File: src/rtl/flag_ctrl.sv
// flag_ctrl: round-robin arbiter for the flagstore write port plus save/restore LIFO.
// The save/restore stack is built only when FLAG_CTRL_STACK_EN is defined.
module flag_ctrl #(
  parameter int NREQ  = 2,
  parameter int DEPTH = 4
) (
  input  logic                         clk,
  input  logic                         nrst,
  input  logic [0:NREQ-1]              req_valid,
  input  logic [0:4*NREQ-1]            req_mask,
  input  logic [0:4*NREQ-1]            req_flags,
  output logic [0:NREQ-1]              req_ready,
  input  logic                         save,
  input  logic                         restore,
  input  logic [0:3]                   cur_flags,
  output logic [0:3]                   flag_mask,
  output logic [0:3]                   new_flags,
  output logic [$clog2(DEPTH+1)-1:0]   stack_count,
  output logic                         stack_full,
  output logic                         stack_empty,
  output logic                         stack_err
);
  localparam int PW = $clog2(NREQ);
  localparam int CW = $clog2(DEPTH+1);
  logic [PW-1:0]   rr_q, rr_d, idx;
  logic            found, do_restore;
  logic [0:3]      top, msk, flg;
  logic [0:NREQ-1] rdy;
  always_comb begin
    rdy   = '0;
    msk   = '0;
    flg   = '0;
    rr_d  = rr_q;
    found = 1'b0;
    idx   = '0;
    for (int k = 0; k < NREQ; k++) begin
      idx = PW'((int'(rr_q) + k) % NREQ);
      if (!found && req_valid[idx]) begin
        found    = 1'b1;
        rdy[idx] = 1'b1;
        msk      = req_mask[4*idx +: 4];
        flg      = req_flags[4*idx +: 4];
        rr_d     = PW'((int'(idx) + 1) % NREQ);
      end
    end
    if (do_restore) begin
      rdy  = '0;
      msk  = 4'b1111;
      flg  = top;
      rr_d = rr_q;
    end
  end
  assign req_ready = nrst ? rdy : '0;
  assign flag_mask = nrst ? msk : '0;
  assign new_flags = nrst ? flg : '0;
  always_ff @(posedge clk or negedge nrst)
    if (!nrst) rr_q <= '0;
    else       rr_q <= rr_d;
`ifdef FLAG_CTRL_STACK_EN
  localparam int AW = (DEPTH > 1) ? $clog2(DEPTH) : 1;
  logic [0:3]    stk_q [DEPTH];
  logic [0:3]    stk_d [DEPTH];
  logic [CW-1:0] cnt_q, cnt_d;
  logic          err_q, err_d, full, empty;
  logic [AW-1:0] top_i;
  assign empty      = (cnt_q == '0);
  assign full       = (cnt_q == CW'(DEPTH));
  assign top_i      = AW'(cnt_q - 1'b1);
  assign top        = stk_q[top_i];
  assign do_restore = restore && !empty;
  always_comb begin
    stk_d = stk_q;
    cnt_d = cnt_q;
    err_d = err_q;
    if (do_restore && save) stk_d[top_i] = cur_flags;
    else if (do_restore) cnt_d = cnt_q - 1'b1;
    else begin
      // here restore can only mean underflow; a full save is dropped
      err_d = err_q | restore | (save & full);
      if (save && !full) begin
        stk_d[AW'(cnt_q)] = cur_flags;
        cnt_d = cnt_q + 1'b1;
      end
    end
  end
  always_ff @(posedge clk or negedge nrst)
    if (!nrst) begin
      cnt_q <= '0;
      err_q <= 1'b0;
    end else begin
      cnt_q <= cnt_d;
      err_q <= err_d;
    end
  always_ff @(posedge clk) stk_q <= stk_d;
  assign stack_count = cnt_q;
  assign stack_full  = full;
  assign stack_empty = empty;
  assign stack_err   = err_q;
`else
  logic unused_stack;
  assign unused_stack = ^{save, restore, cur_flags};
  assign do_restore   = 1'b0;
  assign top          = '0;
  assign stack_count  = '0;
  assign stack_full   = 1'b0;
  assign stack_empty  = 1'b1;
  assign stack_err    = 1'b0;
`endif
endmodule

File: config.mk
export PLATFORM = ihp-sg13g2
export DESIGN_NAME = flag_ctrl
export DESIGN_NICKNAME = d
export VERILOG_FILES = /design/src/rtl/flag_ctrl.sv
export SDC_FILE = /design/constraint.sdc
export NUM_CORES = 1
export LEC_CHECK = 0
export BUFFER_PORTS_ARGS = -buffer_cell sg13g2_buf_2
export CORE_AREA = 20 20 83 86
export CTS_BUF_LIST = sg13g2_buf_4 sg13g2_buf_8
export DETAILED_ROUTE_END_ITERATION = 16
export DIE_AREA = 0 0 103 106
export GPL_ROUTABILITY_DRIVEN = 0
export HOLD_SLACK_MARGIN = 0.05
export PLACE_DENSITY_LB_ADDON = 0.12
export SETUP_SLACK_MARGIN = 0.4
export SLEW_MARGIN = 15
export SYNTH_ARGS = -nofsm -noshare
export SYNTH_HDL_FRONTEND = slang
export SYNTH_SLANG_ARGS = --single-unit
File: constraint.sdc
create_clock -name clk -period 1.63 [get_ports clk]
set_input_delay 0.326 -clock clk [delete_from_list [all_inputs] [get_ports clk]]
set_output_delay 0.326 -clock clk [all_outputs]
set_load 0.03 [all_outputs]
==> flow_metrics.env, run 1 <==
export IMPL_timing_final_crit_share=0.7138
export IMPL_cts_hold_buffers=0
export IMPL_grt_first_pass_wirelength_um=2736
export IMPL_firstDrtPassIters=2
export IMPL_cp_top_family="buffers and inverters"
export IMPL_worstPathArrival_ns=0.84
export IMPL_num_vias=355
export IMPL_synth_area_um2=457.2
export IMPL_clock_latency_ns=0
export IMPL_grt_pass1_vias=400
export IMPL_setup_violations=0
export IMPL_max_slew_worst_pin_slew_ns=0.09236
export IMPL_crit_buf_inv=3
export IMPL_slew_headroom=0.9632
export IMPL_syn_to_final_growth_pct=73.41
export IMPL_fin_util=0.2101
export IMPL_synthCells=43
export IMPL_gr_total_overflow=0
export IMPL_synth_distinct_cells=13
export IMPL_diodes=0
export IMPL_fin_skew_ns=0
export IMPL_rsz0062_at_grt="false"
export IMPL_max_freq_mhz=859.5
export IMPL_taps=0
export IMPL_yosys_warnings=1
export IMPL_reg2regPathDepth=4
export IMPL_top_register="rr_q"
export IMPL_outcome="finished, final reports clean"
export IMPL_worstPathCellList="buf_8, nand2_2, buf_8, nand4_1, o21ai_1, buf_2"
export IMPL_fin_tns_setup_ns=0
export IMPL_drcViolationCount=0
export IMPL_ant_nets=0
export IMPL_startpoint="req_valid[1]"
export IMPL_critPathMostFrequentCell="buf_8"
export IMPL_start_kind="input port"
export IMPL_use_metal3=0.03785
export IMPL_clkTransAtPathRegs_ns=0
export IMPL_worst_setup_path_end_kind="output port"
export IMPL_metal4_usage=0
export IMPL_die_w_um=103
export IMPL_grt_usage=0.02293
export IMPL_wire_per_inst_um=25.55
export IMPL_layout_drive_gt1_share=0.4868
export IMPL_pwr_density_cell_mw_per_mm2=179.3
export IMPL_r2r_start="rr_q"
export IMPL_final_hold_viol_count=0
export IMPL_antenna_found_initial=0
export IMPL_seq_power_uw=38.8
export IMPL_die_area_mm2=0.01092
export IMPL_io_buffer_count=29
export IMPL_path_depth=6
export IMPL_p_seq_frac=0.273
export IMPL_synth_area_per_cell_um2=10.63
export IMPL_worstReg2RegEnd="rr_q"
export IMPL_worstSetupEndpoint="flag_mask[3]"
export IMPL_drt_wl_total_um=1942
export IMPL_drt_iter0_markers=10
export IMPL_hpwlAfterDp_um=1656
export IMPL_vdd_ir_drop_max_mv=0.9327
export IMPL_p_int_uw=83.50
export IMPL_grt_busiest_layer="Metal2"
export IMPL_vias_per_cell=4.671
export IMPL_pin_count=42
export IMPL_final_nets=104
export IMPL_switching_share=0.4114
export IMPL_rows=16
export IMPL_slowest_delay_ns=0.13
export IMPL_max_cap_violations=0
export IMPL_finalMaxSlewViolations=0
export IMPL_fillers=294
export IMPL_crit_type="input port to output port"
export IMPL_reg_largest_list="rr_q (1)"
export IMPL_maxPowerGroup="combinational cells"
export IMPL_critPathMaxFanout=7
export IMPL_combPwrFrac=0.726
export IMPL_pg_comb_uw=103
export IMPL_drv_fanout=0
export IMPL_fin_crit_ns=1.163
export IMPL_worst_r2r_setup_slack_ns=1.06
export IMPL_p_leak_nw=186.8
export IMPL_power_net_switching_uw=58.49
export IMPL_largest_reg_flops=1
export IMPL_cp_slowest_cell="buf_2"
export IMPL_core_mm2=0.003774
export IMPL_grt_max_degree=9
export IMPL_grt_metal2_usage=0.05655
export IMPL_ys_ff_latch=1
export IMPL_ys_seq_area_frac=0.1071
export IMPL_worstPathRequired_ns=1.30
export IMPL_initial_core_util=0.1212
export IMPL_die_y_um=106
export IMPL_hp_class="flop to flop"
## cell families (layout without fill, tap and decap cells)
| family | count (synthesis) | count (layout) | synth area share |
|---|---|---|---|
| flip-flops | 1 | 1 | 0.1071 |
| buffers and inverters | 10 | 39 | 0.2302 |
| AO/OA/AOI/OAI | 9 | 9 | 0.1786 |
| other | 2 | 6 | 0.03175 |
| AND/OR/NAND/NOR | 21 | 21 | 0.4524 |
## power by group through the flow
stage          Combinational [mW]  Sequential, mW  Clock (mW)
2_1_floorplan              0.0574          0.0385           0
4_1_cts                    0.0919          0.0390           0
5_1_grt                     0.111          0.0391           0
3_3_place_gp               0.0867          0.0389           0
3_5_place_dp               0.0867          0.0389           0
## worst min-delay path by stage
stage / start / to / slack [ns] / cells after the start
detailed placement: rr_q / rr_q / 0.34 / 2
global route: rr_q / rr_q / 0.36 / 2
floorplan: rr_q / rr_q / 0.32 / 2
global placement: rr_q / rr_q / 0.34 / 2
CTS: rr_q / rr_q / 0.34 / 2
finish: rr_q / rr_q / 0.34 / 2
## metrics by stage
| stage | cell area, um^2 | power, mW | worst slack [ns] | cells | hold WS [ns] |
|---|---|---|---|---|---|
| 6_report | 792.9 | 0.1422 | 0.4666 | 76 | 0.3358 |
| 4_1_cts | 698.5 | 0.1309 | 0.3962 | 71 | 0.3398 |
| 2_1_floorplan | 486.3 | 0.09591 | 0.5362 | 47 | 0.3229 |
| 3_5_place_dp | 678.6 | 0.1256 | 0.3248 | 71 | 0.3420 |
| 3_3_place_gp | 678.6 | 0.1256 | 0.3256 | 71 | 0.3408 |
| 5_1_grt | 792.9 | 0.1505 | 0.4004 | 76 | 0.3615 |
## area by class of cell
| cell class | count | area (um^2) | share of cell area |
|---|---|---|---|
| Inverter | 1 | 5.443 | 0.006865 |
| Multi-Input combinational cell | 30 | 288.5 | 0.3638 |
| Sequential cell | 1 | 48.99 | 0.06178 |
| Tie cell | 6 | 43.55 | 0.05492 |
| Timing Repair Buffer | 38 | 406.4 | 0.5126 |
## per-layer routing
layer,wire length (um),part of all wire
Metal3,926,0.48
Metal2,1016,0.52
Metal5,0,0
Metal4,0,0
## synth_stat cells
library cell	count	area [um^2]
tielo	1	7.258
buf_1	6	43.55
buf_2	1	9.072
nand2_1	8	58.06
nand2_2	2	21.77
inv_1	1	5.443
o21ai_1	9	81.65
and3_1	2	25.40
dfrbpq_1	1	48.99
buf_8	2	47.17
tiehi	1	7.258
nand4_1	8	87.09
nand2b_2	1	14.52
## repair_timing
action / in CTS / in global routing
setup buffers: 0 / 5
resized for setup: 5 / 7
endpoints found under the setup margin: 7 / 8
pin swaps: 0 / 4
## cell usage in the layout, fill, tap and decap left out
| master | count |
|---|---|
| and3_1 | 2 |
| buf_1 | 4 |
| buf_2 | 28 |
| buf_4 | 2 |
| buf_8 | 4 |
| dfrbpq_1 | 1 |
| inv_1 | 1 |
| nand2_1 | 8 |
| nand2_2 | 2 |
| nand2b_2 | 1 |
| nand4_1 | 8 |
| o21ai_1 | 9 |
| tiehi | 1 |
| tielo | 5 |
## tightest hold or removal path: cells and delay by family, from the launching register on
kind                   cells  cell delay [ns]
AO/OA/AOI/OAI              1             0.10
buffers and inverters      1             0.02
flip-flops                 1             0.18
Power figures use the tool's default switching activity.
==> run 2, diff against run 1 <==
Clock period 1.63 ns to 1.1 ns, I/O delays scaled along.
==> flow_metrics.env, run 2 (same netlist as run 1, synthesis figures left out) <==
export IMPL_pin_count=42
export IMPL_die_y_um=106
export IMPL_wire_per_inst_um=24.84
export IMPL_syn_to_final_growth_pct=105.2
export IMPL_crit_type="input port to output port"
export IMPL_maxPowerGroup="combinational cells"
export IMPL_switching_share=0.3867
export IMPL_outcome="finished, final reports clean"
export IMPL_final_hold_viol_count=0
export IMPL_drt_wl_total_um=1962
export IMPL_fin_skew_ns=0
export IMPL_taps=0
export IMPL_grt_first_pass_wirelength_um=2894
export IMPL_clock_latency_ns=0
export IMPL_route_layer_metal2_wl_um=1159
export IMPL_finalMaxSlewViolations=0
export IMPL_grt_max_degree=9
export IMPL_diodes=0
export IMPL_layout_commonest_cell="buf_2"
export IMPL_combPwrFrac=0.748
export IMPL_setup_violations=0
export IMPL_rows=16
export IMPL_timing_final_crit_share=0.8380
export IMPL_ant_nets=0
export IMPL_power_net_switching_uw=91.74
export IMPL_gr_total_overflow=0
export IMPL_fin_util=0.2486
export IMPL_num_vias=373
export IMPL_crit_buf_inv=2
export IMPL_largest_reg_flops=1
export IMPL_vdd_ir_drop_max_mv=0.5406
export IMPL_seq_power_uw=59.6
export IMPL_initial_core_util=0.1212
export IMPL_drt_iter0_markers=36
export IMPL_hpwlAfterDp_um=1629
export IMPL_max_freq_mhz=1085
export IMPL_worstPathArrival_ns=0.70
export IMPL_grt_usage=0.02389
export IMPL_start_kind="input port"
export IMPL_p_int_uw=145.3
export IMPL_pg_comb_uw=177
export IMPL_cp_top_family="buffers and inverters"
export IMPL_clkTransAtPathRegs_ns=0
export IMPL_slew_headroom=0.9480
export IMPL_top_register="rr_q"
export IMPL_rsz0062_at_grt="true"
export IMPL_die_w_um=103
export IMPL_drv_fanout=0
export IMPL_worstPathRequired_ns=0.88
export IMPL_die_area_mm2=0.01092
export IMPL_pwr_density_cell_mw_per_mm2=252.9
export IMPL_p_seq_frac=0.251
export IMPL_max_cap_violations=0
export IMPL_layout_common_cells="buf_2, nand2_2, o21ai_1"
export IMPL_final_nets=107
export IMPL_fin_tns_setup_ns=0
export IMPL_max_slew_worst_pin_slew_ns=0.1304
export IMPL_firstDrtPassIters=3
export IMPL_core_mm2=0.003774
export IMPL_grt_pass1_vias=422
export IMPL_antenna_found_initial=0
export IMPL_hp_class="flop to flop"
export IMPL_whs_ns=0.3376
export IMPL_worstPathCellList="buf_16, nand2b_2, nand2_2, o21ai_1, buf_2"
export IMPL_cp_slowest_cell="buf_2"
export IMPL_worst_setup_path_end_kind="output port"
export IMPL_layout_drive_gt1_share=0.5823
export IMPL_slowest_delay_ns=0.14
export IMPL_critPathMaxFanout=8
export IMPL_wl_metal4_um=11
export IMPL_route_metal3_wl_um=790
export IMPL_fin_crit_ns=0.9218
export IMPL_reg_largest_list="rr_q (1)"
export IMPL_p_leak_nw=183.2
export IMPL_vias_per_cell=4.722
export IMPL_io_buffer_count=29
export IMPL_drcViolationCount=0
run 2: metal layers:
metal | part of all wire | track usage | vias up
Metal1 | - | - | 213
Metal2 | 0.59 | 0.06529 | 156
Metal3 | 0.40 | 0.03489 | 4
Metal4 | 0.0056 | 0 | 0
Metal5 | 0 | 0 | -
run 2: per-stage QoR:
| step | instance area [um^2] | setup WS [ns] | std cells | total power, mW |
|---|---|---|---|---|
| after global placement | 738.5 | 0.09553 | 72 | 0.1985 |
| after floorplan | 557.0 | 0.2309 | 47 | 0.1538 |
| after detailed placement | 738.5 | 0.09408 | 72 | 0.1984 |
| after global routing | 938.0 | 0.1173 | 79 | 0.2505 |
| after CTS | 894.5 | 0.1607 | 78 | 0.2296 |
| final | 938.0 | 0.1782 | 79 | 0.2372 |
run 2: final timing paths:
kind / from / endpoint / slack, ns / depth (start not counted)
max: req_valid[0] / flag_mask[1] / 0.18 / 5
min: rr_q / rr_q / 0.34 / 2
max reg2reg: rr_q / rr_q / 0.30 / 8
min reg2reg: rr_q / rr_q / 0.34 / 2
max in group asynchronous: nrst / rr_q / 0.62 / 2
min in group asynchronous: nrst / rr_q / 0.46 / 2
run 2: worst min-delay path: stages (launching register included):
cell and delay, ns:
dfrbpq_2 0.18, o21ai_1 0.10, inv_1 0.02
run 2: area by class of cell:
type,count,area [um^2]
tie,6,43.55
inverter,1,5.443
timing repair buffer,41,524.4
multi-input combinational,30,313.9
fill,279,2836
sequential,1,50.80
run 2: repair_timing:
action	4_1_cts	5_1_grt
endpoints found under the setup margin	10	11
pin swaps	14	6
endpoints found under the hold margin	0	0
setup buffers	6	1
gates resized for setup	13	2
hold buffers	0	0
run 2: power groups by stage:
stage | logic (mW) | clock network, mW | registers, mW
after detailed placement | 0.139 | 0 | 0.0595
after global routing | 0.190 | 0 | 0.0601
after CTS | 0.170 | 0 | 0.0596
after floorplan | 0.0953 | 0 | 0.0585
after global placement | 0.139 | 0 | 0.0594
==> run 3, diff against run 2 <==
Clock period 1.1 ns to 0.8 ns, I/O delays scaled along.
==> flow_metrics.env, run 3 (same netlist as run 1, synthesis figures left out) <==
export IMPL_startpoint="rr_q"
export IMPL_core_mm2=0.003774
export IMPL_final_nets=108
export IMPL_combPwrFrac=0.756
export IMPL_max_cap_violations=0
export IMPL_drcViolationCount=0
export IMPL_finalMaxSlewViolations=0
export IMPL_grt_max_degree=9
export IMPL_timing_final_crit_share=1.027
export IMPL_ant_nets=0
export IMPL_power_net_switching_uw=121.9
export IMPL_clkTransAtPathRegs_ns=0
export IMPL_hp_class="flop to flop"
export IMPL_grt_usage=0.02379
export IMPL_fin_crit_ns=0.8218
export IMPL_syn_to_final_growth_pct=111.9
export IMPL_antenna_found_initial=0
export IMPL_worstPathRequired_ns=0.64
export IMPL_slew_headroom=0.9501
export IMPL_drt_wl_total_um=1911
export IMPL_worstPathArrival_ns=0.66
export IMPL_top_register="rr_q"
export IMPL_die_w_um=103
export IMPL_vias_per_cell=4.738
export IMPL_place_area_um2=771.1
export IMPL_setup_ws_ns=-0.02176
export IMPL_layout_commonest_cell="buf_2"
export IMPL_start_kind="flop"
export IMPL_p_leak_nw=184.8
export IMPL_pin_count=42
export IMPL_largest_reg_flops=1
export IMPL_drt_iter0_markers=25
export IMPL_r2r_start="rr_q"
export IMPL_layout_drive_gt1_share=0.5125
export IMPL_grt_first_pass_wirelength_um=2944
export IMPL_cts_hold_buffers=0
export IMPL_fin_util=0.2567
export IMPL_io_buffer_count=29
export IMPL_p_int_uw=210.3
export IMPL_die_area_mm2=0.01092
export IMPL_min_from="rr_q"
export IMPL_clock_latency_ns=0
export IMPL_vdd_ir_drop_max_mv=0.9545
export IMPL_pg_comb_uw=251
export IMPL_wire_per_inst_um=23.89
export IMPL_switching_share=0.3667
export IMPL_pwr_density_cell_mw_per_mm2=343.1
export IMPL_rows=16
export IMPL_crit_type="flop to output port"
export IMPL_die_y_um=106
export IMPL_diodes=0
export IMPL_route_metal3_wl_um=1066
export IMPL_num_vias=379
export IMPL_max_slew_worst_pin_slew_ns=0.1251
export IMPL_wl_metal4_um=8
export IMPL_outcome="finished with violations"
export IMPL_seq_power_uw=80.8
export IMPL_setup_violations=8
export IMPL_worst_setup_path_end_kind="output port"
export IMPL_hpwlAfterDp_um=1679
export IMPL_maxPowerGroup="combinational cells"
export IMPL_initial_core_util=0.1212
export IMPL_p_seq_frac=0.243
export IMPL_gr_total_overflow=0
export IMPL_grt_pass1_vias=435
export IMPL_final_hold_viol_count=0
export IMPL_drv_fanout=0
export IMPL_rsz0062_at_grt="true"
export IMPL_violations="setup timing"
export IMPL_taps=0
export IMPL_route_layer_metal2_wl_um=836
export IMPL_firstDrtPassIters=4
export IMPL_reg_largest_list="rr_q (1)"
export IMPL_max_freq_mhz=1217
export IMPL_fillers=272
export IMPL_critPathMaxFanout=8
export IMPL_final_area_um2=968.9
export IMPL_fin_skew_ns=0
export IMPL_layout_common_cells="buf_2, o21ai_1, nand2_1, nand4_1, buf_8"
[run 3: cell types whose count changed in the layout (fill, tap and decap cells not counted), sizes merged]
cell  previous run  this run
buf             41        42
[run 3: path summary, 6_finish.rpt]
check	slack (ns)	cells past startpoint	to
worst max-delay path	-0.02	4	new_flags[1]
worst min-delay path	0.43	4	rr_q
worst max register to register	0.26	4	rr_q
worst min register to register	0.43	4	rr_q
max in group asynchronous	0.34	3	rr_q
min in group asynchronous	0.44	3	rr_q
[run 3: final cells by class]
class                   count  area (um^2)  share of cell area
repair buffers             42        580.6              0.5993
flip-flops and latches      1        50.80             0.05243
inverters                   1        5.443            0.005618
multi-input cells          30        288.5              0.2978
tie cells                   6        43.55             0.04494
[run 3: per-layer routing]
metal | track usage | share of wire
Metal4 | 0 | 0.0042
Metal5 | 0 | 0
Metal3 | 0.04510 | 0.56
Metal2 | 0.05057 | 0.44
[run 3: stage by stage]
stage                     total power [mW]  hold WS, ns  setup TNS, ns  worst slack (ns)  std cells
final                               0.3324       0.4343        -0.1021          -0.02176         80
after global routing                0.3551       0.4531        -0.5927          -0.08929         80
after CTS                           0.3252       0.3822        -0.1875          -0.03388         78
after detailed placement            0.2852       0.3871        -0.3116          -0.04637         76
after global placement              0.2859       0.3886        -0.3950          -0.05502         76
after floorplan                     0.2077       0.2571       -0.03667         -0.004584         47
[run 3: repair_timing]
| item | in CTS | in global routing |
|---|---|---|
| pin swaps | 11 | 4 |
| endpoints found under the setup margin | 12 | 12 |
| resized for setup | 13 | 2 |
| setup buffers | 2 | 2 |
| cloned | 0 | 0 |
[run 3: power groups by stage]
stage	Sequential (mW)	Combinational, mW	Clock (mW)
after floorplan	0.0805	0.127	0
after global placement	0.0808	0.205	0
after detailed placement	0.0808	0.204	0
after CTS	0.0809	0.244	0
after global routing	0.0814	0.274	0
[run 3: worst max-delay path, cell delays in order, from the launching register on]
cell	delay (ns)
dfrbpq_2	0.18
nand2b_2	0.09
nand2_2	0.12
o21ai_1	0.13
buf_2	0.14
